Note: the PDK is modified. The flow below ran on ASAP7 with modified .lib files, in which the cells' delays, pin capacitances and power were randomly rescaled. The results are therefore not those of the original ASAP7. The other PDK files (.lef, .gds, wire RC) are unchanged.

`src/rtl/mc_ctrl.sv`:
```
// Multi-cycle main controller: FETCH/DECODE/EXE/MEM/WB sequencing,
// instruction decode, retired count and sticky illegal flag.
module mc_ctrl #(
  parameter int CNT_W = 32
) (
  input  logic             clk,
  input  logic             reset,
  input  logic [31:0]      instr,
  input  logic             zero,
  input  logic             mem_ready,
  output logic             pc_wr,
  output logic             ir_wr,
  output logic [1:0]       npc_op,
  output logic             reg_wr,
  output logic [1:0]       reg_dst,
  output logic [1:0]       wd_sel,
  output logic             alu_src,
  output logic [1:0]       alu_op,
  output logic             ext_op,
  output logic             mem_req,
  output logic             mem_wr,
  output logic [2:0]       state,
  output logic             illegal,
  output logic [CNT_W-1:0] instr_cnt
);

  typedef enum logic [2:0] {
    S_FETCH  = 3'd0,
    S_DECODE = 3'd1,
    S_EXE    = 3'd2,
    S_MEM    = 3'd3,
    S_WB     = 3'd4
  } state_t;

  state_t           r_state;
  logic [CNT_W-1:0] r_cnt;
  logic             r_illegal;

  logic [5:0] w_op;
  logic [5:0] w_funct;
  logic       w_rtype;
  logic       w_nop;
  logic       w_addu;
  logic       w_subu;
  logic       w_jr;
  logic       w_ori;
  logic       w_lui;
  logic       w_lw;
  logic       w_sw;
  logic       w_beq;
  logic       w_j;
  logic       w_jal;
  logic       w_legal;

  assign w_op    = instr[31:26];
  assign w_funct = instr[5:0];
  assign w_rtype = (w_op == 6'h00);
  assign w_nop   = (instr == 32'h0);
  assign w_addu  = w_rtype && (w_funct == 6'h21);
  assign w_subu  = w_rtype && (w_funct == 6'h23);
  assign w_jr    = w_rtype && (w_funct == 6'h08);
  assign w_ori   = (w_op == 6'h0D);
  assign w_lui   = (w_op == 6'h0F);
  assign w_lw    = (w_op == 6'h23);
  assign w_sw    = (w_op == 6'h2B);
  assign w_beq   = (w_op == 6'h04);
  assign w_j     = (w_op == 6'h02);
  assign w_jal   = (w_op == 6'h03);

  assign w_legal = w_nop | w_addu | w_subu | w_jr | w_ori | w_lui
                 | w_lw | w_sw | w_beq | w_j | w_jal;

  // State sequencing, retire counter and sticky illegal flag
  always_ff @(posedge clk or negedge reset) begin
    if (!reset) begin
      r_state   <= S_FETCH;
      r_cnt     <= '0;
      r_illegal <= 1'b0;
    end else begin
      case (r_state)
        S_FETCH: r_state <= S_DECODE;
        S_DECODE: begin
          if (!w_legal) begin
            r_illegal <= 1'b1;
            r_state   <= S_FETCH;
          end else if (w_j || w_jr || w_nop) begin
            r_state <= S_FETCH;
            r_cnt   <= r_cnt + CNT_W'(1);
          end else if (w_jal) begin
            r_state <= S_WB;
          end else begin
            r_state <= S_EXE;
          end
        end
        S_EXE: begin
          if (w_beq) begin
            r_state <= S_FETCH;
            r_cnt   <= r_cnt + CNT_W'(1);
          end else if (w_lw || w_sw) begin
            r_state <= S_MEM;
          end else begin
            r_state <= S_WB;
          end
        end
        S_MEM: begin
          if (mem_ready) begin
            if (w_sw) begin
              r_state <= S_FETCH;
              r_cnt   <= r_cnt + CNT_W'(1);
            end else begin
              r_state <= S_WB;
            end
          end
        end
        S_WB: begin
          r_state <= S_FETCH;
          r_cnt   <= r_cnt + CNT_W'(1);
        end
        default: r_state <= S_FETCH;
      endcase
    end
  end

  // Moore control outputs from state and decoded IR; silenced in reset
  always_comb begin
    pc_wr   = 1'b0;
    ir_wr   = 1'b0;
    npc_op  = 2'b00;
    reg_wr  = 1'b0;
    reg_dst = 2'b00;
    wd_sel  = 2'b00;
    alu_src = 1'b0;
    alu_op  = 2'b00;
    ext_op  = 1'b0;
    mem_req = 1'b0;
    mem_wr  = 1'b0;
    if (reset) begin
      if (r_state == S_EXE || r_state == S_MEM ||
          r_state == S_WB) begin
        if (w_ori) begin
          alu_src = 1'b1;
          alu_op  = 2'b10;
        end else if (w_lui) begin
          alu_src = 1'b1;
          alu_op  = 2'b11;
        end else if (w_lw || w_sw) begin
          alu_src = 1'b1;
          ext_op  = 1'b1;
        end else if (w_subu || w_beq) begin
          alu_op  = 2'b01;
        end
      end
      case (r_state)
        S_FETCH: begin
          pc_wr = 1'b1;
          ir_wr = 1'b1;
        end
        S_DECODE: begin
          if (w_j) begin
            pc_wr  = 1'b1;
            npc_op = 2'b10;
          end else if (w_jr) begin
            pc_wr  = 1'b1;
            npc_op = 2'b11;
          end
        end
        S_EXE: begin
          if (w_beq) begin
            pc_wr  = zero;
            npc_op = 2'b01;
          end
        end
        S_MEM: begin
          mem_req = 1'b1;
          mem_wr  = w_sw;
        end
        S_WB: begin
          reg_wr = 1'b1;
          if (w_addu || w_subu) begin
            reg_dst = 2'b01;
          end else if (w_lw) begin
            wd_sel = 2'b01;
          end else if (w_jal) begin
            reg_dst = 2'b10;
            wd_sel  = 2'b10;
            pc_wr   = 1'b1;
            npc_op  = 2'b10;
          end
        end
        default: ;
      endcase
    end
  end

  assign state     = r_state;
  assign illegal   = r_illegal;
  assign instr_cnt = r_cnt;

endmodule

```
`config.mk`:
```
export PLATFORM = asap7
export DESIGN_NAME = mc_ctrl
export DESIGN_NICKNAME = d
export VERILOG_FILES = /design/src/rtl/mc_ctrl.sv
export SDC_FILE = /design/constraint.sdc
export NUM_CORES = 1
export LEC_CHECK = 0
export BC_NLDM_LIB_FILES = /design/modified/asap7sc7p5t_AO_RVT_FF_nldm_211120.lib /design/modified/asap7sc7p5t_INVBUF_RVT_FF_nldm_220122.lib /design/modified/asap7sc7p5t_OA_RVT_FF_nldm_211120.lib /design/modified/asap7sc7p5t_SIMPLE_RVT_FF_nldm_211120.lib /design/modified/asap7sc7p5t_SEQ_RVT_FF_nldm_220123.lib
export BUFFER_PORTS_ARGS = -buffer_cell BUFx4_ASAP7_75t_R
export CAP_MARGIN = 30
export CORE_MARGIN = 0.5
export CORE_UTILIZATION = 35
export CORNER = BC
export DETAILED_ROUTE_END_ITERATION = 6
export HOLD_SLACK_MARGIN = 15.0
export SETUP_SLACK_MARGIN = 2.0
export SLEW_MARGIN = 15
export SYNTH_ARGS = -nofsm -noshare
export SYNTH_HDL_FRONTEND = slang
export SYNTH_SLANG_ARGS = --single-unit
```
`constraint.sdc`:
```
# times in ps, capacitances in fF
create_clock -name clk -period 290 [get_ports clk]
set_input_delay 43.5 -clock clk [delete_from_list [all_inputs] [get_ports clk]]
set_output_delay 43.5 -clock clk [all_outputs]
set_load 3 [all_outputs]
```
`asap7_excerpts/config.mk`:
```
# From asap7/config.mk (excerpt)
# The design's config.mk overrides what is set with ?=.
export DONT_USE_CELLS          = *x1p*_ASAP7* *xp*_ASAP7*
export DONT_USE_CELLS          += SDF* ICG*
export IO_PLACER_H             ?= M4
export IO_PLACER_V             ?= M5
export MIN_ROUTING_LAYER       ?= M2
export MIN_CLK_ROUTING_LAYER   ?= M4
export MAX_ROUTING_LAYER       ?= M7
```
`asap7_excerpts/tech.lef`:
```
# From asap7/lef/asap7_tech_1x_201209.lef (excerpt)
LAYER M2
  TYPE ROUTING ;
  DIRECTION HORIZONTAL ;
  WIDTH 0.018 ;
  PITCH 0.045 0.036 ;
END M2
LAYER M3
  TYPE ROUTING ;
  DIRECTION VERTICAL ;
  PITCH 0.036 ;
  WIDTH 0.018 ;
END M3
LAYER M4
  TYPE ROUTING ;
  DIRECTION HORIZONTAL ;
  PITCH 0.048 ;
  WIDTH 0.024 ;
END M4
LAYER M5
  TYPE ROUTING ;
  DIRECTION VERTICAL ;
  PITCH 0.048 ;
  WIDTH 0.024 ;
END M5
LAYER M6
  TYPE ROUTING ;
  DIRECTION HORIZONTAL ;
  PITCH 0.064 ;
  WIDTH 0.032 ;
END M6
LAYER M7
  TYPE ROUTING ;
  DIRECTION VERTICAL ;
  PITCH 0.064 ;
  WIDTH 0.032 ;
  TYPE ROUTING ;
  DIRECTION VERTICAL ;
END M7
# From asap7/lef/asap7sc7p5t_28_R_1x_220121a.lef (excerpt)
SITE asap7sc7p5t
  CLASS CORE ;
  SIZE 0.054 BY 0.270 ;
END asap7sc7p5t
```
`asap7_excerpts/setRC.tcl`:
```
# From asap7/setRC.tcl (excerpt)
# kohm/um and fF/um, for estimates until the routed wires are extracted.
set_layer_rc -layer M2 -resistance 4.62311E-02 -capacitance 1.84542E-01
set_layer_rc -layer M3 -resistance 3.63251E-02 -capacitance 1.53955E-01
set_layer_rc -layer M4 -resistance 2.03083E-02 -capacitance 1.89434E-01
set_layer_rc -layer M5 -resistance 1.93005E-02 -capacitance 1.71593E-01
set_layer_rc -layer M6 -resistance 1.18619E-02 -capacitance 1.76146E-01
set_layer_rc -layer M7 -resistance 1.25311E-02 -capacitance 1.47030E-01
set_wire_rc -signal -resistance 3.23151E-02 -capacitance 1.73323E-01
set_wire_rc -clock -resistance 5.13971E-02 -capacitance 1.44549E-01
```
`asap7_excerpts/modified/cells.lib`:
```
/* modified .lib (not the original values) */
/* Excerpt of the modified library that the flow read. It holds, for a selection of cell families,
   the type with the most instances after synthesis of the first run. It also covers part of the
   worst setup path after layout of the first run. Some of that path's arcs have their delay table,
   with only the index points near the path's slews and loads. Further tables are examples, with
   their first few index points only. Units and nominal conditions, the same in each file, are given
   once. Other cells, attributes and tables are omitted. */
/* /design/modified/asap7sc7p5t_AO_RVT_FF_nldm_211120.lib (modified) */
library (asap7sc7p5t_AO_RVT_FF_nldm_211120) {
  delay_model : table_lookup;
  capacitive_load_unit (1,ff);
  leakage_power_unit : "1pW";
  time_unit : "1ps";
  voltage_unit : "1V";
  input_threshold_pct_fall : 50;
  input_threshold_pct_rise : 50;
  nom_voltage : 0.77;
  output_threshold_pct_fall : 50;
  output_threshold_pct_rise : 50;
  slew_lower_threshold_pct_fall : 10;
  slew_lower_threshold_pct_rise : 10;
  slew_upper_threshold_pct_fall : 90;
  slew_upper_threshold_pct_rise : 90;
  lu_table_template (delay_template_7x7_x1) {
    variable_1 : input_net_transition;
    variable_2 : total_output_net_capacitance;
  }
  cell (AO21x1_ASAP7_75t_R) {
    area : 0.08748;
    leakage_power () {
      value : 77.0942;
    }
    pin (Y) {
      direction : output;
      function : "(A1 * A2) + (B)";
      timing () {
        related_pin : "A1";
        timing_sense : positive_unate;
        timing_type : combinational;
        cell_rise (delay_template_7x7_x1) {
          index_1 ("5, 10");
          index_2 ("0.72, 1.44, 2.88");
          values ( \
            "8.36774, 9.91141, 12.6764", \
            "8.96356, 10.5097, 13.271" \
          );
        }
      }
    }
    pin (A1) {
      direction : input;
      capacitance : 0.607608;
    }
    pin (A2) {
      direction : input;
      capacitance : 0.62149;
    }
    pin (B) {
      direction : input;
      capacitance : 0.621774;
    }
  }
}
/* /design/modified/asap7sc7p5t_INVBUF_RVT_FF_nldm_220122.lib (modified) */
library (asap7sc7p5t_INVBUF_RVT_FF_nldm_211120) {
  lu_table_template (delay_template_7x7_x1) {
    variable_1 : input_net_transition;
    variable_2 : total_output_net_capacitance;
  }
  cell (BUFx2_ASAP7_75t_R) {
    area : 0.0729;
    leakage_power () {
      value : 53.9267;
    }
    pin (Y) {
      direction : output;
      function : "A";
      timing () {
        related_pin : "A";
        timing_sense : positive_unate;
        timing_type : combinational;
        cell_rise (delay_template_7x7_x1) {
          index_1 ("5, 10");
          index_2 ("1.44, 2.88");
          values ( \
            "10.6514, 12.571", \
            "11.9312, 13.846" \
          );
        }
      }
    }
    pin (A) {
      direction : input;
      capacitance : 0.502027;
    }
  }
  cell (INVx1_ASAP7_75t_R) {
    area : 0.04374;
    leakage_power () {
      value : 26.093;
    }
    pin (Y) {
      direction : output;
      function : "!A";
      timing () {
        related_pin : "A";
        timing_sense : negative_unate;
        timing_type : combinational;
        cell_rise (delay_template_7x7_x1) {
          index_1 ("5, 10");
          index_2 ("0.72, 1.44, 2.88");
          values ( \
            "4.06697, 5.61338, 8.64149", \
            "5.22433, 6.9302, 9.94468" \
          );
        }
      }
    }
    pin (A) {
      direction : input;
      capacitance : 0.622182;
    }
  }
}
/* /design/modified/asap7sc7p5t_OA_RVT_FF_nldm_211120.lib (modified) */
library (asap7sc7p5t_OA_RVT_FF_nldm_211120) {
  lu_table_template (delay_template_7x7_x1) {
    variable_1 : input_net_transition;
    variable_2 : total_output_net_capacitance;
  }
  cell (OA21x2_ASAP7_75t_R) {
    area : 0.10206;
    leakage_power () {
      value : 72.2197;
    }
    pin (Y) {
      direction : output;
      function : "(A1 * B) + (A2 * B)";
      timing () {
        related_pin : "A1";
        timing_sense : positive_unate;
        timing_type : combinational;
        cell_rise (delay_template_7x7_x1) {
          index_1 ("5, 10, 20");
          index_2 ("1.44, 2.88, 5.76");
          values ( \
            "10.7305, 12.4666, 15.4406", \
            "11.7331, 13.4697, 16.4413", \
            "13.6555, 15.3742, 18.3397" \
          );
        }
      }
    }
    pin (A1) {
      direction : input;
      capacitance : 0.587439;
    }
    pin (A2) {
      direction : input;
      capacitance : 0.616065;
    }
    pin (B) {
      direction : input;
      capacitance : 0.604505;
    }
  }
}
/* /design/modified/asap7sc7p5t_SIMPLE_RVT_FF_nldm_211120.lib (modified) */
library (asap7sc7p5t_SIMPLE_RVT_FF_nldm_250407) {
  lu_table_template (delay_template_7x7) {
    variable_1 : input_net_transition;
    variable_2 : total_output_net_capacitance;
  }
  power_lut_template (power_template_7x7) {
    variable_1 : input_transition_time;
    variable_2 : total_output_net_capacitance;
  }
  cell (AND3x1_ASAP7_75t_R) {
    area : 0.08748;
    cell_leakage_power : 70.2857;
    leakage_power () {
      value : 70.2857;
    }
    pin (Y) {
      direction : output;
      function : "(A * B * C)";
      timing () {
        related_pin : "A";
        timing_sense : positive_unate;
        timing_type : combinational;
        cell_rise (delay_template_7x7) {
          index_1 ("5, 10, 20");
          index_2 ("0.72, 1.44, 2.88");
          values ( \
            "15.5534, 18.0812, 22.3976", \
            "16.7933, 19.3071, 23.6168", \
            "19.2512, 21.7781, 26.1014" \
          );
        }
      }
    }
    pin (A) {
      direction : input;
      capacitance : 0.58799;
    }
    pin (B) {
      direction : input;
      capacitance : 0.551202;
    }
    pin (C) {
      direction : input;
      capacitance : 0.580875;
    }
  }
  cell (NAND2x1_ASAP7_75t_R) {
    area : 0.08748;
    cell_leakage_power : 56.9578;
    leakage_power () {
      value : 56.9578;
    }
    pin (Y) {
      direction : output;
      function : "(!A) + (!B)";
      timing () {
        related_pin : "A";
        timing_sense : negative_unate;
        timing_type : combinational;
        cell_rise (delay_template_7x7) {
          index_1 ("5, 10, 20");
          index_2 ("0.72, 1.44, 2.88");
          values ( \
            "4.65296, 5.85432, 8.18958", \
            "5.63639, 6.84492, 9.19608", \
            "7.37658, 8.81454, 11.2584" \
          );
        }
      }
    }
    pin (A) {
      direction : input;
      capacitance : 1.2732;
    }
    pin (B) {
      direction : input;
      capacitance : 1.27505;
    }
  }
  cell (NOR2x1_ASAP7_75t_R) {
    area : 0.08748;
    cell_leakage_power : 29.3587;
    leakage_power () {
      value : 29.3587;
    }
    pin (Y) {
      direction : output;
      function : "(!A * !B)";
      timing () {
        related_pin : "A";
        timing_sense : negative_unate;
        timing_type : combinational;
        cell_rise (delay_template_7x7) {
          index_1 ("5, 10");
          index_2 ("0.72, 1.44, 2.88");
          values ( \
            "6.79579, 8.68784, 12.3885", \
            "8.01646, 9.9689, 13.688" \
          );
        }
      }
    }
    pin (A) {
      direction : input;
      capacitance : 1.23107;
    }
    pin (B) {
      direction : input;
      capacitance : 1.24773;
    }
  }
  cell (OR4x1_ASAP7_75t_R) {
    area : 0.10206;
    cell_leakage_power : 61.4611;
    leakage_power () {
      value : 61.4611;
    }
    pin (Y) {
      direction : output;
      function : "(A) + (B) + (C) + (D)";
      internal_power () {
        related_pin : "D";
        rise_power (power_template_7x7) {
          index_1 ("5, 10, 20");
          index_2 ("0.72, 1.44");
          values ( \
            "0.343517, 0.354702", \
            "0.340541, 0.351911", \
            "0.336741, 0.344703" \
          );
        }
      }
    }
    pin (A) {
      direction : input;
      capacitance : 0.689777;
    }
    pin (B) {
      direction : input;
      capacitance : 0.644327;
    }
    pin (C) {
      direction : input;
      capacitance : 0.642951;
    }
    pin (D) {
      direction : input;
      capacitance : 0.661965;
    }
  }
  cell (OR4x2_ASAP7_75t_R) {
    area : 0.11664;
    pin (Y) {
      direction : output;
      function : "(A) + (B) + (C) + (D)";
      timing () {
        related_pin : "D";
        timing_sense : positive_unate;
        timing_type : combinational;
        cell_fall (delay_template_7x7) {
          index_1 ("5, 10, 20, 40");
          index_2 ("2.88, 5.76");
          values ( \
            "28.9529, 33.3059", \
            "29.622, 33.9714", \
            "30.8379, 35.1903", \
            "33.0234, 37.38" \
          );
        }
      }
    }
    pin (A) {
      direction : input;
      capacitance : 0.689801;
    }
    pin (B) {
      direction : input;
      capacitance : 0.644669;
    }
    pin (C) {
      direction : input;
      capacitance : 0.642267;
    }
    pin (D) {
      direction : input;
      capacitance : 0.661201;
    }
  }
  cell (OR5x1_ASAP7_75t_R) {
    area : 0.11664;
    pin (Y) {
      direction : output;
      function : "(A) + (B) + (C) + (D) + (E)";
      timing () {
        related_pin : "D";
        timing_sense : positive_unate;
        timing_type : combinational;
        cell_fall (delay_template_7x7) {
          index_1 ("5, 10, 20");
          index_2 ("1.44, 2.88, 5.76, 11.52");
          values ( \
            "28.3779, 32.6582, 39.7083, 51.9354", \
            "29.1541, 33.4234, 40.4814, 52.6972", \
            "30.5262, 34.7932, 41.8525, 54.0745" \
          );
        }
      }
    }
    pin (A) {
      direction : input;
      capacitance : 0.595707;
    }
    pin (B) {
      direction : input;
      capacitance : 0.548602;
    }
    pin (C) {
      direction : input;
      capacitance : 0.546498;
    }
    pin (D) {
      direction : input;
      capacitance : 0.546924;
    }
    pin (E) {
      direction : input;
      capacitance : 0.589731;
    }
  }
  cell (TIEHIx1_ASAP7_75t_R) {
    area : 0.04374;
    cell_leakage_power : 1.06376;
    leakage_power () {
      value : 1.06376;
    }
    pin (H) {
      direction : output;
      function : "1";
    }
  }
  cell (XNOR2x1_ASAP7_75t_R) {
    area : 0.17496;
    pin (Y) {
      direction : output;
      function : "(A * B) + (!A * !B)";
      timing () {
        related_pin : "B";
        timing_sense : non_unate;
        timing_type : combinational;
        cell_rise (delay_template_7x7) {
          index_1 ("10, 20");
          index_2 ("0.72, 1.44");
          values ( \
            "9.04539, 11.051", \
            "10.902, 13.2433" \
          );
        }
      }
    }
    pin (A) {
      direction : input;
      capacitance : 1.42904;
    }
    pin (B) {
      direction : input;
      capacitance : 1.44435;
    }
  }
  cell (XNOR2x2_ASAP7_75t_R) {
    area : 0.16038;
    cell_leakage_power : 143.559;
    leakage_power () {
      value : 143.559;
    }
    pin (Y) {
      direction : output;
      function : "(A * B) + (!A * !B)";
      internal_power () {
        related_pin : "B";
        rise_power (power_template_7x7) {
          index_1 ("5, 10");
          index_2 ("1.44, 2.88");
          values ( \
            "1.47345, 1.4967", \
            "1.45937, 1.48123" \
          );
        }
      }
    }
    pin (A) {
      direction : input;
      capacitance : 0.919904;
    }
    pin (B) {
      direction : input;
      capacitance : 0.862189;
    }
  }
}
/* /design/modified/asap7sc7p5t_SEQ_RVT_FF_nldm_220123.lib (modified) */
library (asap7sc7p5t_SEQ_RVT_FF_nldm_220123) {
  lu_table_template (delay_template_7x7) {
    variable_1 : input_net_transition;
    variable_2 : total_output_net_capacitance;
  }
  power_lut_template (passive_power_template_7x1) {
    variable_1 : input_transition_time;
  }
  cell (DFFASRHQNx1_ASAP7_75t_R) {
    area : 0.37908;
    leakage_power () {
      value : 133.47;
    }
    pin (QN) {
      direction : output;
      function : "IQN";
      timing () {
        related_pin : "CLK";
        timing_sense : non_unate;
        timing_type : rising_edge;
        cell_fall (delay_template_7x7) {
          index_1 ("20, 40, 80");
          index_2 ("2.88, 5.76");
          values ( \
            "48.5441, 57.6935", \
            "52.4749, 61.6316", \
            "57.7111, 66.8637" \
          );
        }
      }
    }
    pin (CLK) {
      direction : input;
      capacitance : 0.543404;
      internal_power () {
        when : "(!D * !RESETN * !SETN * !QN)";
        rise_power (passive_power_template_7x1) {
          index_1 ("5, 10, 20");
          values ( \
            "0.384675, 0.379109, 0.373718" \
          );
        }
      }
    }
    pin (D) {
      direction : input;
      capacitance : 0.673303;
    }
    pin (RESETN) {
      direction : input;
      capacitance : 0.867142;
    }
    pin (SETN) {
      direction : input;
      capacitance : 1.25762;
    }
    ff (IQN,IQNN) {
      clear : "!SETN";
      clocked_on : "CLK";
      next_state : "!D";
      preset : "!RESETN";
    }
  }
}
```
The following results are with the modified .lib, not the original.
### Yosys cells after proc, flatten, opt, wreduce, memory -nomap -nowiden

Index checks and enable logic that the tools add are counted.

* flip-flop bits (word level): 36
* latch bits: 0
* memory bits (writable): 0
* memory bits (read-only): 0
* output and inout port bits: 51
* word-level logic and storage cells: 110
* memories: 0

* $add $sub $neg: 1
* multiply operators: 0
* div/mod/pow operators: 0
* $lt $le $gt $ge: 0
* eq/ne operators: 19
* shift-type cells: 0
* mux-type cells: 60
* bitwise operators: 11
* reductions and logical operators: 16

Operator list (number)
* 32-bit 2-to-1 mux: 5
* 32-bit case mux with 4 select lines: 1
* 2-bit 2-to-1 mux: 17
* 32-bit by 1-bit adder with 32-bit output (second input constant): 1
* 32-bit zero test: 1
* 1-bit 2-to-1 mux: 27
* 6-bit equality test (second input constant): 4
* 3-bit 2-to-1 mux: 7
* 6-bit by 4-bit equality test with 1-bit output (second input constant): 3
* 6-bit by 2-bit equality test with 1-bit output (second input constant): 2
* 3-bit case mux with 4 select lines: 1
* 2-bit != test (second input constant): 5
* 1-bit bitwise OR: 10
* 1-bit logical OR: 7
* 3-bit by 2-bit equality test with 1-bit output (second input constant): 2
* 6-bit by 3-bit equality test with 1-bit output (second input constant): 1
* 6-bit zero test: 1
* 2-bit case mux with 3 select lines: 1
* 6-bit AND reduction: 1
* 1-bit case mux with 4 select lines: 1
* 4-bit nonzero test: 1
* 3-bit by 1-bit equality test with 1-bit output (second input constant): 1
* 3-bit equality test (second input constant): 1
* 1-bit logical AND: 3
* 3 further kinds: 3

### Logic depth before layout (Yosys ltp)

Gate-level depths: netlist of the first run.

* depth in word-level cells: 14
* depth in mapped cells: 8

### Worst setup path before layout of the first run

OpenSTA, ideal clock, no wires.

* path kind: flip-flop to flip-flop
* from: reg r_cnt[0] (netlist: instr_cnt[0])
* to: reg r_cnt[23] (netlist: instr_cnt[23])
* library setup time: 14.6 ps
* arrival: 220.8 ps
* required time: 275.4 ps
* slack: 54.6 ps
* stages on the path, launching flop included: 9
* path buffers: 2
* cell sequence: DFFASRHQNx1 > BUFx6f > OR5x1 > OR4x2 > OR5x1 > BUFx6f > OR4x2 > OR5x1 > XNOR2x1

* longest elaborated chain between the ends: 4
* elaborated cells between the ends (all ways): 7
* those cells by class: add/sub (1); mux (6)

Ends and longest elaborated chain
* start, declared: RTL line 36 `logic [CNT_W-1:0] r_cnt;`
* start signal, assigned: RTL line 88 `r_cnt <= r_cnt + CNT_W'(1);`
* start signal, assigned: RTL line 98 `r_cnt <= r_cnt + CNT_W'(1);`
* start signal, assigned: RTL line 109 `r_cnt <= r_cnt + CNT_W'(1);`
* 32-bit by 1-bit adder with 32-bit output (*)
* 32-bit 2-to-1 mux (on tied branches): RTL line 107, 86
* 32-bit 2-to-1 mux (on tied branches): RTL line 106, 83
* 32-bit case mux with 4 select lines (*): RTL line 80 `case (r_state)`

Every way passes the cells marked *; elsewhere a longest branch is shown, timed or not. The select of a mux whose other input is x is not followed.
A chain may end at the register's enable or synchronous reset.

### Final worst setup path of the first run

* from: reg r_cnt[1] (netlist: instr_cnt[1])
* to: reg r_cnt[25] (netlist: instr_cnt[25])

Same word-level chain as after synthesis.

### Use of the excerpt's cells after synthesis of the first run

Instances and area
* INVx1: number 45, total area 1.968 um^2
* DFFASRHQNx1: number 36, total area 13.647 um^2
* OR4x1: number 24, total area 2.449 um^2
* XNOR2x2: number 23, total area 3.689 um^2
* OR5x1: number 14, total area 1.633 um^2
* BUFx2: number 14, total area 1.021 um^2
* OR4x2: number 11, total area 1.283 um^2
* AND3x1: number 11, total area 0.962 um^2
* XNOR2x1: number 8, total area 1.400 um^2
* NOR2x1: number 7, total area 0.612 um^2
* OA21x2: number 5, total area 0.510 um^2
* AO21x1: number 5, total area 0.437 um^2
* NAND2x1: number 3, total area 0.262 um^2
* TIEHIx1: number 1, total area 0.044 um^2
* types not in the excerpt (16): number 53, total area 5.628 um^2
* all cells: number 260, total area 35.546 um^2

### Cell delays on the worst setup path of the routed design of the first run

With extracted wires. A load is pins plus wire; the timer also models wire resistance, so a delay can differ from the table's value at that load.

* path kind: flip-flop to flip-flop
* launch clock arrival: 30.8 ps

Arcs
* DFFASRHQNx1: arc CLK -> QN, edge in and out rise -> fall, wire delay to the input 0.0 ps, slew at the input 21.1 ps, load 3.35 fF, cell delay 50.2 ps, output arrival 81.0 ps
* OR5x1: arc B -> Y, edge in and out fall -> fall, wire delay to the input 0.2 ps, slew at the input 28.3 ps, load 3.00 fF, cell delay 34.0 ps, output arrival 115.1 ps
* OR4x2: arc D -> Y, edge in and out fall -> fall, wire delay to the input 0.2 ps, slew at the input 19.8 ps, load 4.61 fF, cell delay 33.2 ps, output arrival 148.5 ps
* OR5x1: arc D -> Y, edge in and out fall -> fall, wire delay to the input 0.6 ps, slew at the input 18.1 ps, load 6.76 fF, cell delay 43.2 ps, output arrival 192.4 ps
* OR4x2: arc D -> Y, edge in and out fall -> fall, wire delay to the input 0.7 ps, slew at the input 36.2 ps, load 5.18 fF, cell delay 35.6 ps, output arrival 228.6 ps
* OR5x1: arc D -> Y, edge in and out fall -> fall, wire delay to the input 1.0 ps, slew at the input 19.7 ps, load 1.46 fF, cell delay 30.5 ps, output arrival 260.2 ps
* XNOR2x1: arc B -> Y, edge in and out fall -> rise, wire delay to the input 0.1 ps, slew at the input 13.4 ps, load 0.83 fF, cell delay 10.0 ps, output arrival 270.2 ps

* arrival: 270.3 ps
* required time: 309.1 ps
* slack: 38.8 ps

The following results are with the modified .lib, not the original.
==> metrics.sh, run 1 <==
STATUS='completed'
ROUTED_WIRE_LENGTH_PER_INSTANCE_UM=1.62
FINALCLOCKSKEW_PS=3.23
SYN_AREA_UM2=35.5
ROWS=37
IO-PIN-COUNT=87
CRITICAL_PATH.REG2REG.STARTPOINT='instr_cnt[1]$_DFFE_PN0P_'
LEAKAGEPOWER_nW=21.5
CTSRESIZECOUNT=0
SYN_TO_FINAL_GROWTH_PCT=33.9
CLOCK-ROOT-BUFFER='BUFx2_ASAP7_75t_R'
POST-ROUTE-MIN-PERIOD_PS=251
TIGHTESTPINTRANSITION_PS=76.6
M4_WIRELENGTH_UM=61
TIMING.FINAL.CRIT_SHARE_PCT=86.6
GRT_PASS1_WL_MM=1.23
ROUTED_VIA_DENSITY=6.29
POST_SYNTH_FA_HA_MAJ_AREA_FRACTION_PCT=0
TRITONCTS='built'
INSERTEDDIODECOUNT=0
GRT_SETUP_UNREPAIRED='false'
FIN_CELLS=450
FINAL.SETUP.TNS_PS=0
DETAILEDROUTE.FIRSTITERATIONVIOLATIONS=115
SYNTHESIS.AREA_PER_INSTANCE_UM2=0.137
SYNTH_COMPOUND_AREA_SHARE_PCT=5.87
FP.DIEH_UM=11.1
CAP_VIOLATIONS=0
WORSTSKEWPAIRLATENCY_PS=31
SYNTH.YOSYS.SEQ_AREA_SHARE_PCT=38.4
CRIT_END_ELEMENT='flip-flop'
CTSHTREEMAXLEVEL=2
POST_SYNTH_AND_OR_NAND_NOR_AREA_FRACTION_PCT=32.1
DETAILROUTE.WIRELENGTH.M3_UM=367
POST-ROUTE-CELL-AREA_UM2=47.6
FINAL_CRITICAL_PATH_SETUP_SLACK_PS=38.8
FINALWEIGHTEDCONGESTION=0.538
HIGHEST_NET_FANOUT_ALONG_THE_WORST_PATH=9
CRITPATHARRIVALTIME_PS=270
POSTROUTEANTENNANETS=0
POST_SYNTH_INST_COUNT=260
GRT_OVERFLOW_TOTAL=0
CLK_TRANSITION_REPORTED_PATHS_PS=21
SETUP.WORST_PATH.START='instr_cnt[1]$_DFFE_PN0P_'
DOMINANT_COMBINATIONAL_CELL_FAMILY_BY_AREA_AFTER_SYNTHESIS='simple AND/OR/NAND/NOR gates'
CTS.PATH.MAX_BUFFERS=2
PLACEDINSTANCEAREA_UM2=47.0
YOSYS_WARNINGS=1
VDD_DROP_MAX_mV=3.95
DETAILEDPLACEMENTHPWL_UM=570
HOLD_PATH.CLASS='in2async'
PIN_COUNT_OF_THE_BIGGEST_NET_ENTERING_GLOBAL_ROUTING=45
VIA_COUNT_OF_THE_FIRST_GLOBAL_ROUTING_PASS=2766
FINAL_NETS=412
DETAIL_ROUTE.WIRELENGTH.M2_UM=273
CTS_SETUP_BUFFERS=0
DRIVE_ABOVE_1_SHARE_PCT=41.5
RELSLEWSLACK_PCT=76.1
CELLPOWERDENSITY_nW_PER_UM2=11700
REMAINING_DRC_ERRORS=0
TRACK_USAGE_PCT=7.51
IO_BUFFERS=86
NUMCTSBUFFERS=5
SYNTHDISTINCTLIBCELLS=30
SETUP_VIOL=0
CTS_HOLD_REPAIR.BUFFERS=0
TIMING_HOLD_VIOLATIONS_FINAL=0
YOSYS.AREA_SHARE.XOR_XNOR_PCT=14.3
INITIAL_UTILIZATION_PCT=35.6
CTS.SINK_COUNT=36
CRITICAL_PATH_REQUIRED_PS=309
DIE_AREA_UM2=123
TIMING.FMAX_MHz=3980
ROUTE.VIAS.TOTAL=2831
DIE_W_UM=11.1
DESIGN.CORE.AREA_UM2=99.8
POST-PLACE-CELLS=443
NUMBER_OF_STORAGE_ELEMENTS_IN_THE_SYNTHESIS_NETLIST=36
TIMING.CRITICAL_PATH.FROM_TYPE='flip-flop'
ROUTE.FINAL.WIRE_LENGTH_UM=728
DRT-PASS1-ITER-COUNT=4
FINAL-MAX-SLEW-VIOLATION-COUNT=0
POST-PLACE-WS_PS=43.6
CRITPATHKIND='reg2reg'
## Yosys cell counts, drive strengths merged
| library cell | n | area share [%] |
|---|---|---|
| NAND2 | 3 | 0.74 |
| OA211 | 3 | 0.98 |
| NOR2 | 7 | 1.7 |
| OR3 | 20 | 5.2 |
| AO32 | 1 | 0.33 |
| AOI22 | 1 | 0.41 |
| AO21 | 5 | 1.2 |
| AND4 | 6 | 1.7 |
| AO31 | 1 | 0.66 |
| BUF | 16 | 3.7 |
| OA21 | 5 | 1.4 |
| XNOR2 | 31 | 14 |
| TIEHI | 1 | 0.12 |
| NOR3 | 2 | 0.90 |
| DFFASRHQN | 36 | 38 |
| AOI211 | 1 | 0.49 |
| OR2 | 6 | 1.5 |
| AND2 | 7 | 1.7 |
| AND5 | 1 | 0.33 |
| AND3 | 11 | 2.7 |
| OAI21 | 1 | 0.33 |
| OR5 | 14 | 4.6 |
| NAND3 | 1 | 0.45 |
| OR4 | 35 | 11 |
| INV | 45 | 5.5 |
## flip-flops by register name, summed over array words and instances, names as in the netlist
signal	cells
illegal	1
instr_cnt	32
state	3
## final timing paths
check,endpoint,slack (ps),cells after the start
min in group clk,state[0]$_DFFE_PN0P_,32,3
max in group asynchronous,instr_cnt[26]$_DFFE_PN0P_,251,1
hold reg to reg,illegal$_DFFE_PN0P_,34,1
setup / recovery,instr_cnt[25]$_DFFE_PN0P_,39,6
hold / removal,instr_cnt[6]$_DFFE_PN0P_,20,1
setup reg to reg,instr_cnt[25]$_DFFE_PN0P_,39,6
## logic make-up (layout without fill, tap and decap cells)
family / count (synthesis) / after routing
flip-flops: 36 / 36
other: 1 / 36
AO/OA/AOI/OAI: 18 / 18
AND/OR/NAND/NOR: 113 / 113
buffers and inverters: 61 / 142
XOR/XNOR: 31 / 31
## critical path, cell delays in order (launching register included)
cell                     delay, ps
DFFASRHQNx1_ASAP7_75t_R         50
OR5x1_ASAP7_75t_R               34
OR4x2_ASAP7_75t_R               33
OR5x1_ASAP7_75t_R               43
OR4x2_ASAP7_75t_R               36
OR5x1_ASAP7_75t_R               31
XNOR2x1_ASAP7_75t_R             10
## layer usage
metal	share of wire [%]	GRT usage [%]	up-vias
M1	-	-	1088
M2	38	16.5	1538
M3	50	15.3	162
M4	8.4	2.60	43
M5	3.6	2.25	0
M6	0	0	0
M7	0	0	-
## power breakdown
part | internal [W] | leakage [nW] | total (W) | switching [W]
registers | 0.000169 | 2.60 | 0.000188 | 0.0000191
clock network | 0.0000249 | 0.221 | 0.0000888 | 0.0000639
logic | 0.000118 | 18.6 | 0.000278 | 0.000160
## metrics by stage
| step | hold slack, ps | utilization, % | power (W) |
|---|---|---|---|
| 2_1_floorplan | 27.4 | - | 0.000411 |
| 3_3_place_gp | 33.2 | 47.1 | 0.000468 |
| 3_5_place_dp | 32.8 | 47.1 | 0.000470 |
| 4_1_cts | 20.1 | 47.7 | 0.000558 |
| 5_1_grt | 19.0 | 47.7 | 0.000575 |
| 6_report | 19.6 | 47.7 | 0.000555 |
## placed cells by master (no fill, tap or decap), types with 3 or more instances in the layout
| cell type | count |
|---|---|
| BUFx4_ASAP7_75t_R | 87 |
| INVx1_ASAP7_75t_R | 45 |
| DFFASRHQNx1_ASAP7_75t_R | 36 |
| TIEHIx1_ASAP7_75t_R | 36 |
| OR4x1_ASAP7_75t_R | 24 |
| XNOR2x2_ASAP7_75t_R | 23 |
| OR3x1_ASAP7_75t_R | 17 |
| OR5x1_ASAP7_75t_R | 14 |
| AND3x1_ASAP7_75t_R | 11 |
| OR4x2_ASAP7_75t_R | 11 |
| XNOR2x1_ASAP7_75t_R | 8 |
| NOR2x1_ASAP7_75t_R | 7 |
| AND2x2_ASAP7_75t_R | 7 |
| OR2x2_ASAP7_75t_R | 6 |
| AND4x1_ASAP7_75t_R | 6 |
| OA21x2_ASAP7_75t_R | 5 |
| AO21x1_ASAP7_75t_R | 5 |
| BUFx2_ASAP7_75t_R | 5 |
| BUFx3_ASAP7_75t_R | 4 |
| OA211x2_ASAP7_75t_R | 3 |
| NAND2x1_ASAP7_75t_R | 3 |
## layout make-up
cell class	instances	area, µm²
tie cells	36	1.57
fillers	559	52.2
inverters	45	1.97
well taps	74	2.16
flip-flops and latches	36	13.6
repair buffers	90	9.13
clock inverters	1	0.0729
clock buffers	6	0.467
multi-input cells	162	18.6
Note: power is estimated with default switching activity, not from simulation.
==> run 2, diff against run 1 <==
--- a/config.mk
+++ b/config.mk
@@ -9,10 +9,11 @@
 export BUFFER_PORTS_ARGS = -buffer_cell BUFx4_ASAP7_75t_R
 export CAP_MARGIN = 30
 export CORE_MARGIN = 0.5
-export CORE_UTILIZATION = 35
+export CORE_UTILIZATION = 53
 export CORNER = BC
 export DETAILED_ROUTE_END_ITERATION = 6
 export HOLD_SLACK_MARGIN = 15.0
+export PLACE_DENSITY = 0.83
 export SETUP_SLACK_MARGIN = 2.0
 export SLEW_MARGIN = 15
 export SYNTH_ARGS = -nofsm -noshare
The following results are with the modified .lib, not the original.
==> run 2 against run 1 <==
Global-route usage is 3.0 points higher. Setup slack lost 3.1 ps. Fmax fell by 1.2%. Largest power group unchanged. Highest routed layer unchanged.
==> metrics.sh, run 2 (synthesis gave the netlist of run 1 again) <==
STATUS='completed'
REMAINING_DRC_ERRORS=0  # unchanged
ROUTE.VIAS.TOTAL=2854  # +0.81%
M4_WIRELENGTH_UM=72  # +18%
TIMING.REG2REG.SETUP_SLACK_PS=36  # -3 ps
CTS.PATH.MAX_BUFFERS=2  # unchanged
DIE_AREA_UM2=84.4  # -31%
SETUP.WORST_PATH.START='instr_cnt[1]$_DFFE_PN0P_'
TIMING.FINAL.CRIT_SHARE_PCT=87.7  # +1.1 points
GRT_PASS1_WL_MM=1.17  # -4.8%
CTSHTREEMAXLEVEL=2  # unchanged
DETAILEDPLACEMENTHPWL_UM=548  # -3.8%
DETAILEDROUTE.FIRSTITERATIONVIOLATIONS=40  # -65%
POST_LAYOUT_POWER_W=0.000569  # +2.6%
FINAL-SEQ-AREA_UM2=13.6  # unchanged
HIGHEST_LAYER='M5'
LEAKAGEPOWER_nW=21.6  # +0.50%
POST-PLACE-WS_PS=43.2  # -0.353 ps
WORSTPATHCELLLIST='OR5x1 -> OR4x2 -> OR5x1 -> OR4x2 -> OR5x1 -> XNOR2x1'
FINAL_CRITICAL_PATH_SETUP_SLACK_PS=35.7  # -3.10 ps
NUMCTSBUFFERS=5  # unchanged
ROUTE.FINAL.WIRE_LENGTH_UM=706  # -3.0%
VDD_DROP_MAX_mV=3.74  # -5.3%
DIE_W_UM=9.19  # -17%
POST-ROUTE-MIN-PERIOD_PS=254  # +3.10 ps
FINALCLOCKSKEW_PS=3.57  # +0.332 ps
TIMING.FMAX_MHz=3930  # -1.2%
DRIVE_ABOVE_1_SHARE_PCT=41.6  # +0.16 points
P_CLK_SHARE_PCT=17.8  # +1.8 points
FINAL-MAX-SLEW-VIOLATION-COUNT=0  # unchanged
FP.DIEH_UM=9.19  # -17%
CTS_SETUP_BUFFERS=0  # unchanged
INSERTEDDIODECOUNT=0  # unchanged
CRITICAL_PATH.REG2REG.ENDPOINT='instr_cnt[25]$_DFFE_PN0P_'
FINALWEIGHTEDCONGESTION=0.526  # -2.1%
ROWS=30  # -19%
P_SW_W=0.000248  # +1.9%
VIA_COUNT_OF_THE_FIRST_GLOBAL_ROUTING_PASS=2772  # +0.22%
COMB_POWER_SHARE_PCT=49.0  # -1.1 points
TIMING.CRITICAL_PATH.SLOWEST_CELL_DELAY_PS=51  # about the same
GRT_SETUP_UNREPAIRED='false'
CRITPATHKIND='reg2reg'
CAP_VIOLATIONS=0  # unchanged
CRIT_END_ELEMENT='flip-flop'
SYN_TO_FINAL_GROWTH_PCT=33.2
DETAIL_ROUTE.WIRELENGTH.M2_UM=240  # -12%
FINAL.SETUP.TNS_PS=0  # unchanged
TIMING_HOLD_VIOLATIONS_FINAL=0  # unchanged
LARGEST_REGISTER_FF_COUNT=32  # unchanged
INTERNAL_POWER_W=0.000321  # +3.1%
CRITICAL_PATH.REG2REG.STARTPOINT='instr_cnt[1]$_DFFE_PN0P_'
ROUTED_VIA_DENSITY=6.53  # +3.8%
HOLDWS_PS=15.9  # -3.69 ps
RELSLEWSLACK_PCT=75.0  # -1.1 points
GRT_OVERFLOW_TOTAL=0  # unchanged
ROUTED_WIRE_LENGTH_PER_INSTANCE_UM=1.62  # -0.14%
PIN_COUNT_OF_THE_BIGGEST_NET_ENTERING_GLOBAL_ROUTING=45  # unchanged
POSTROUTEANTENNANETS=0  # unchanged
HOLD_PATH.CLASS='in2async'
CP_SLOWEST_CELL='DFFASRHQNx1_ASAP7_75t_R'
CTS_HOLD_REPAIR.BUFFERS=0  # unchanged
CTS.SINK_COUNT=36  # unchanged
WORSTSKEWPAIRLATENCY_PS=32  # about the same
FINAL_COMMON_CELL='BUFx4_ASAP7_75t_R'
DRT-PASS1-ITER-COUNT=3  # -1
POWER.SHARE.SWITCHING_PCT=43.6  # -0.29 points
IO_BUFFERS=86  # unchanged
DESIGN.CORE.AREA_UM2=65.6  # -34%
SEQPWRFRAC_PCT=33.3  # -0.6 points
CELLPOWERDENSITY_nW_PER_UM2=12000  # +3.1%
LAYOUT.CELLS.MOST_COMMON_LIST='87 x BUFx4_ASAP7_75t_R, 45 x INVx1_ASAP7_75t_R, 36 x DFFASRHQNx1_ASAP7_75t_R, 36 x TIEHIx1_ASAP7_75t_R, 24 x OR4x1_ASAP7_75t_R'
MULTIINPUTGATEAREA_UM2=18.6  # unchanged
WORST_R2R_PATH_DEPTH=6  # unchanged
HIGHEST_NET_FANOUT_ALONG_THE_WORST_PATH=9  # unchanged
FILLCELLCOUNT=365  # -35%
INITIAL_UTILIZATION_PCT=54.2  # +19 points
FINAL_NETS=412  # unchanged
TIGHTESTPINTRANSITION_PS=80.0  # +3.44 ps
SETUP_VIOL=0  # unchanged
CLK_TRANSITION_REPORTED_PATHS_PS=23  # about the same
TRITONCTS='built'
CRIT_PATH_END='instr_cnt[25]$_DFFE_PN0P_'
CRITPATHARRIVALTIME_PS=273  # +3 ps
DETAILROUTE.WIRELENGTH.M3_UM=364  # -0.82%
CTSRESIZECOUNT=0  # unchanged
TIMING.CRITICAL_PATH.FROM_TYPE='flip-flop'
CRITICAL-PATH-TOP-CELL-BY-COUNT='OR5x1_ASAP7_75t_R'
IO-PIN-COUNT=87  # unchanged
CRITICAL_PATH_REQUIRED_PS=309  # about the same
CLOCK-ROOT-BUFFER='BUFx2_ASAP7_75t_R'
TRACK_USAGE_PCT=10.5  # +3.0 points
==> run 2: worst min-delay path by stage <==
| stage | depth (start not counted) | to | slack (ps) |
|---|---|---|---|
| 2_1_floorplan | 0 | illegal$_DFFE_PN0P_ | 27 |
| 6_report | 1 | instr_cnt[6]$_DFFE_PN0P_ | 16 |
| 3_3_place_gp | 1 | illegal$_DFFE_PN0P_ | 34 |
| 3_5_place_dp | 1 | illegal$_DFFE_PN0P_ | 33 |
| 4_1_cts | 1 | instr_cnt[7]$_DFFE_PN0P_ | 19 |
| 5_1_grt | 1 | instr_cnt[6]$_DFFE_PN0P_ | 16 |
==> run 2: through the flow <==
stage          utilization, %  cell area (µm²)  instances
3_5_place_dp             71.1             46.6        429
4_1_cts                  72.2             47.4        437
6_report                 72.2             47.4        437
5_1_grt                  72.2             47.4        437
2_1_floorplan               -             37.1        295
3_3_place_gp             71.1             46.6        429
==> run 2: cell type report <==
cell class	count	share of cell area (%)
Multi-Input combinational cell	162	39.2
Sequential cell	36	28.8
Inverter	45	4.16
Tie cell	36	3.33
Tap cell	60	3.69
Clock inverter	1	0.216
Clock buffer	7	1.29
Timing Repair Buffer	90	19.3
==> run 2: critical path, delay by kind of cell (launching register included) <==
kind	cells	cell delay, ps
and+or+nand+nor	5	177
DFF	1	51
xor gates and xnor gates	1	10
==> run 2: per-layer routing <==
layer	vias up	global-route usage, %
M7	-	0
M3	212	21.3
M2	1506	22.9
M5	0	3.50
M4	50	3.79
M6	0	0
M1	1086	-
==> run 2: power groups by stage <==
stage          clock network (W)  logic [W]  registers, W
6_report                0.000101   0.000279      0.000189
5_1_grt                 0.000108   0.000289      0.000191
4_1_cts                 0.000103   0.000279      0.000189
3_5_place_dp                   0   0.000278      0.000193
3_3_place_gp                   0   0.000274      0.000192
2_1_floorplan                  0   0.000223      0.000188
==> run 3, diff against run 2 <==
--- a/config.mk
+++ b/config.mk
@@ -9,11 +9,12 @@
 export BUFFER_PORTS_ARGS = -buffer_cell BUFx4_ASAP7_75t_R
 export CAP_MARGIN = 30
 export CORE_MARGIN = 0.5
-export CORE_UTILIZATION = 53
+export CORE_UTILIZATION = 48
 export CORNER = BC
 export DETAILED_ROUTE_END_ITERATION = 6
 export HOLD_SLACK_MARGIN = 15.0
-export PLACE_DENSITY = 0.83
+export PLACE_DENSITY = 0.79
+export REMOVE_ABC_BUFFERS = 1
 export SETUP_SLACK_MARGIN = 2.0
 export SLEW_MARGIN = 15
 export SYNTH_ARGS = -nofsm -noshare
==> constraint.sdc (replaced) <==
# times in ps, capacitances in fF
create_clock -name clk -period 220 [get_ports clk]
set_input_delay 33 -clock clk [delete_from_list [all_inputs] [get_ports clk]]
set_output_delay 33 -clock clk [all_outputs]
set_load 3 [all_outputs]
The following results are with the modified .lib, not the original.
==> run 3 against run 2 <==
The run now ends with negative setup slack unresolved. Power grew 46%. Sequential power grew 27%. Die area grew 9.3%. Sequential share of layout area shrank 1.6 points. Core utilization shrank 1.9 points. Largest power group unchanged. Highest routed layer unchanged.
==> metrics.sh, run 3 (synthesis gave the netlist of run 1 again) <==
DIE_AREA_UM2=92.3  # +9.3%
CRITPATHKIND='reg2reg'
IO_BUFFERS=86  # unchanged
DRT-PASS1-ITER-COUNT=3  # unchanged
TRITONCTS='built'
PIN_COUNT_OF_THE_BIGGEST_NET_ENTERING_GLOBAL_ROUTING=37  # -18%
FINAL_CELL_UTILIZATION_OF_THE_CORE_PCT=70.3  # -1.9 points
FILLCELLCOUNT=363  # -0.55%
HIGHEST_NET_FANOUT_ALONG_THE_WORST_PATH=7  # -2
ROUTED_WIRE_LENGTH_PER_INSTANCE_UM=1.61  # -0.64%
GRT_OVERFLOW_TOTAL=0  # unchanged
TIMING_HOLD_VIOLATIONS_FINAL=0  # unchanged
TIMING.FINAL.CRIT_SHARE_PCT=103  # +15 points
MULTIINPUTGATEAREA_UM2=18.6  # +0.39%
LEAKAGEPOWER_nW=23.8  # +10%
CTS.PATH.MAX_BUFFERS=2  # unchanged
CTS.SINK_COUNT=36  # unchanged
POSTROUTEANTENNANETS=0  # unchanged
CRITPATHARRIVALTIME_PS=245  # -28 ps
ROUTE.VIAS.TOTAL=2942  # +3.1%
INSERTEDDIODECOUNT=0  # unchanged
INITIAL_UTILIZATION_PCT=49.8  # -4.4 points
FINALWEIGHTEDCONGESTION=0.547  # +3.9%
SYN_TO_FINAL_GROWTH_PCT=41.2
HOLDWS_PS=21.3  # +5.35 ps
TIMING.CRITICAL_PATH.FROM_TYPE='flip-flop'
REMAINING_DRC_ERRORS=0  # unchanged
INTERNAL_POWER_W=0.000490  # +52%
P_CLK_SHARE_PCT=18.0  # +0.2 points
CLK_TRANSITION_REPORTED_PATHS_PS=21  # -2 ps
POST-PLACE-WS_PS=-10.4  # -53.7 ps
DETAILEDPLACEMENTHPWL_UM=594  # +8.5%
FINAL_COMMON_CELL='BUFx4_ASAP7_75t_R'
FP.DIEH_UM=9.61  # +4.5%
FINAL-MAX-SLEW-VIOLATION-COUNT=0  # unchanged
ROUTED_VIA_DENSITY=6.31  # -3.3%
NUMCTSBUFFERS=5  # unchanged
IO-PIN-COUNT=87  # unchanged
POST-ROUTE-MIN-PERIOD_PS=226  # -28.2 ps
LAYOUT.CELLS.MOST_COMMON_LIST='86 x BUFx4_ASAP7_75t_R, 44 x INVx1_ASAP7_75t_R, 36 x DFFASRHQNx1_ASAP7_75t_R, 36 x TIEHIx1_ASAP7_75t_R, 28 x BUFx3_ASAP7_75t_R'
GRT_SETUP_UNREPAIRED='true'
SEQPWRFRAC_PCT=28.8  # -4.5 points
DIE_W_UM=9.61  # +4.5%
SETUP_VIOL=7  # +7
ROWS=31  # +3.3%
FINAL.SETUP.TNS_PS=-27.4  # -27.4 ps
HOLD_PATH.CLASS='in2reg'
RELSLEWSLACK_PCT=77.5  # +2.5 points
FINAL_CRITICAL_PATH_SETUP_SLACK_PS=-6.11  # -41.8 ps
TRACK_USAGE_PCT=10.3  # -0.17 points
DETAILEDROUTE.FIRSTITERATIONVIOLATIONS=64  # +60%
GRT_PASS1_WL_MM=1.21  # +3.5%
FINAL-SEQ-AREA_UM2=13.6  # unchanged
CRITICAL_PATH_REQUIRED_PS=239  # -70 ps
ROUTE.FINAL.WIRE_LENGTH_UM=748  # +5.9%
DESIGN.CORE.AREA_UM2=71.4  # +8.8%
FAILED_CHECKS='negative setup slack'
STATUS='finished, violations left'
TIMING.FMAX_MHz=4420  # +12%
CAP_VIOLATIONS=0  # unchanged
DRIVE_ABOVE_1_SHARE_PCT=46.0  # +4.4 points
TIGHTESTPINTRANSITION_PS=72.0  # -7.99 ps
FINAL_NETS=439  # +6.6%
POWER.SHARE.SWITCHING_PCT=41.2  # -2.4 points
P_SW_W=0.000343  # +38%
CRIT_END_ELEMENT='flip-flop'
POST_LAYOUT_POWER_W=0.000833  # +46%
VDD_DROP_MAX_mV=4.08  # +9.2%
CTSHTREEMAXLEVEL=2  # unchanged
WORSTSKEWPAIRLATENCY_PS=32  # about the same
VIA_COUNT_OF_THE_FIRST_GLOBAL_ROUTING_PASS=2891  # +4.3%
COMB_POWER_SHARE_PCT=53.2  # +4.2 points
LARGEST_REGISTER_FF_COUNT=32  # unchanged
CELLPOWERDENSITY_nW_PER_UM2=16600  # +38%
CTS_HOLD_REPAIR.BUFFERS=0  # unchanged
FINALCLOCKSKEW_PS=3.10  # -0.467 ps
CLOCK-ROOT-BUFFER='BUFx2_ASAP7_75t_R'
[run 3: changes by cell type in the layout (fill, tap and decap cells not counted), sizes merged]
cell,before,now
BUF,97,124
[run 3: cell type report]
| cell class | instances | area share [%] |
|---|---|---|
| Clock inverter | 1 | 0.145 |
| Timing Repair Buffer | 117 | 23.3 |
| Clock buffer | 7 | 1.57 |
| Sequential cell | 36 | 27.2 |
| Tie cell | 36 | 3.14 |
| Multi-Input combinational cell | 162 | 37.1 |
| Tap cell | 62 | 3.60 |
| Inverter | 45 | 3.95 |
[run 3: timing repair]
action / in CTS / in global routing
pin swaps: 5 / 16
gates resized for setup: 0 / 6
setup buffers: 5 / 7
endpoints found under the setup margin: 18 / 18
[run 3: metal layers]
metal  vias up  track usage (%)  routed length, µm
M7           -                0                  0
M6           0                0                  0
M5           0             3.23                 23
M4          31             3.89                 85
M3         198             22.3                389
M2        1570             20.9                250
M1        1143                -                  -
[run 3: critical path: stages (launching register included)]
cell and delay, ps:
DFFASRHQNx1_ASAP7_75t_R 43, OR5x1_ASAP7_75t_R 31, OR4x2_ASAP7_75t_R 26, OR5x2_ASAP7_75t_R 38, OR4x2_ASAP7_75t_R 34, OR5x1_ASAP7_75t_R 31, XNOR2x1_ASAP7_75t_R 10
[run 3: path summary, 6_finish.rpt]
path                                           from  cells past startpoint                         to  slack, ps
hold / removal                            instr[29]                      3       state[2]$_DFFE_PN0P_         21
setup reg to reg           instr_cnt[4]$_DFFE_PN0P_                      6  instr_cnt[23]$_DFFE_PN0P_         -6
hold reg to reg                 illegal$_DFFE_PN0P_                      1        illegal$_DFFE_PN0P_         34
min in group asynchronous                     reset                      2  instr_cnt[12]$_DFFE_PN0P_         24
max in group asynchronous                     reset                      2   instr_cnt[3]$_DFFE_PN0P_        177
setup / recovery           instr_cnt[4]$_DFFE_PN0P_                      6  instr_cnt[23]$_DFFE_PN0P_         -6
[run 3: power groups by stage]
stage | clock network [W] | registers (W) | logic (W)
finish | 0.000150 | 0.000240 | 0.000443
global route | 0.000158 | 0.000241 | 0.000459
CTS | 0.000152 | 0.000240 | 0.000420
detailed placement | 0 | 0.000247 | 0.000408
global placement | 0 | 0.000246 | 0.000405
floorplan | 0 | 0.000256 | 0.000253
[run 3: metrics by stage]
stage	instance area, µm²	std cells
after floorplan	35.8	279
after global placement	48.1	446
after detailed placement	48.1	446
after CTS	49.4	459
after global routing	50.2	466
final	50.2	466
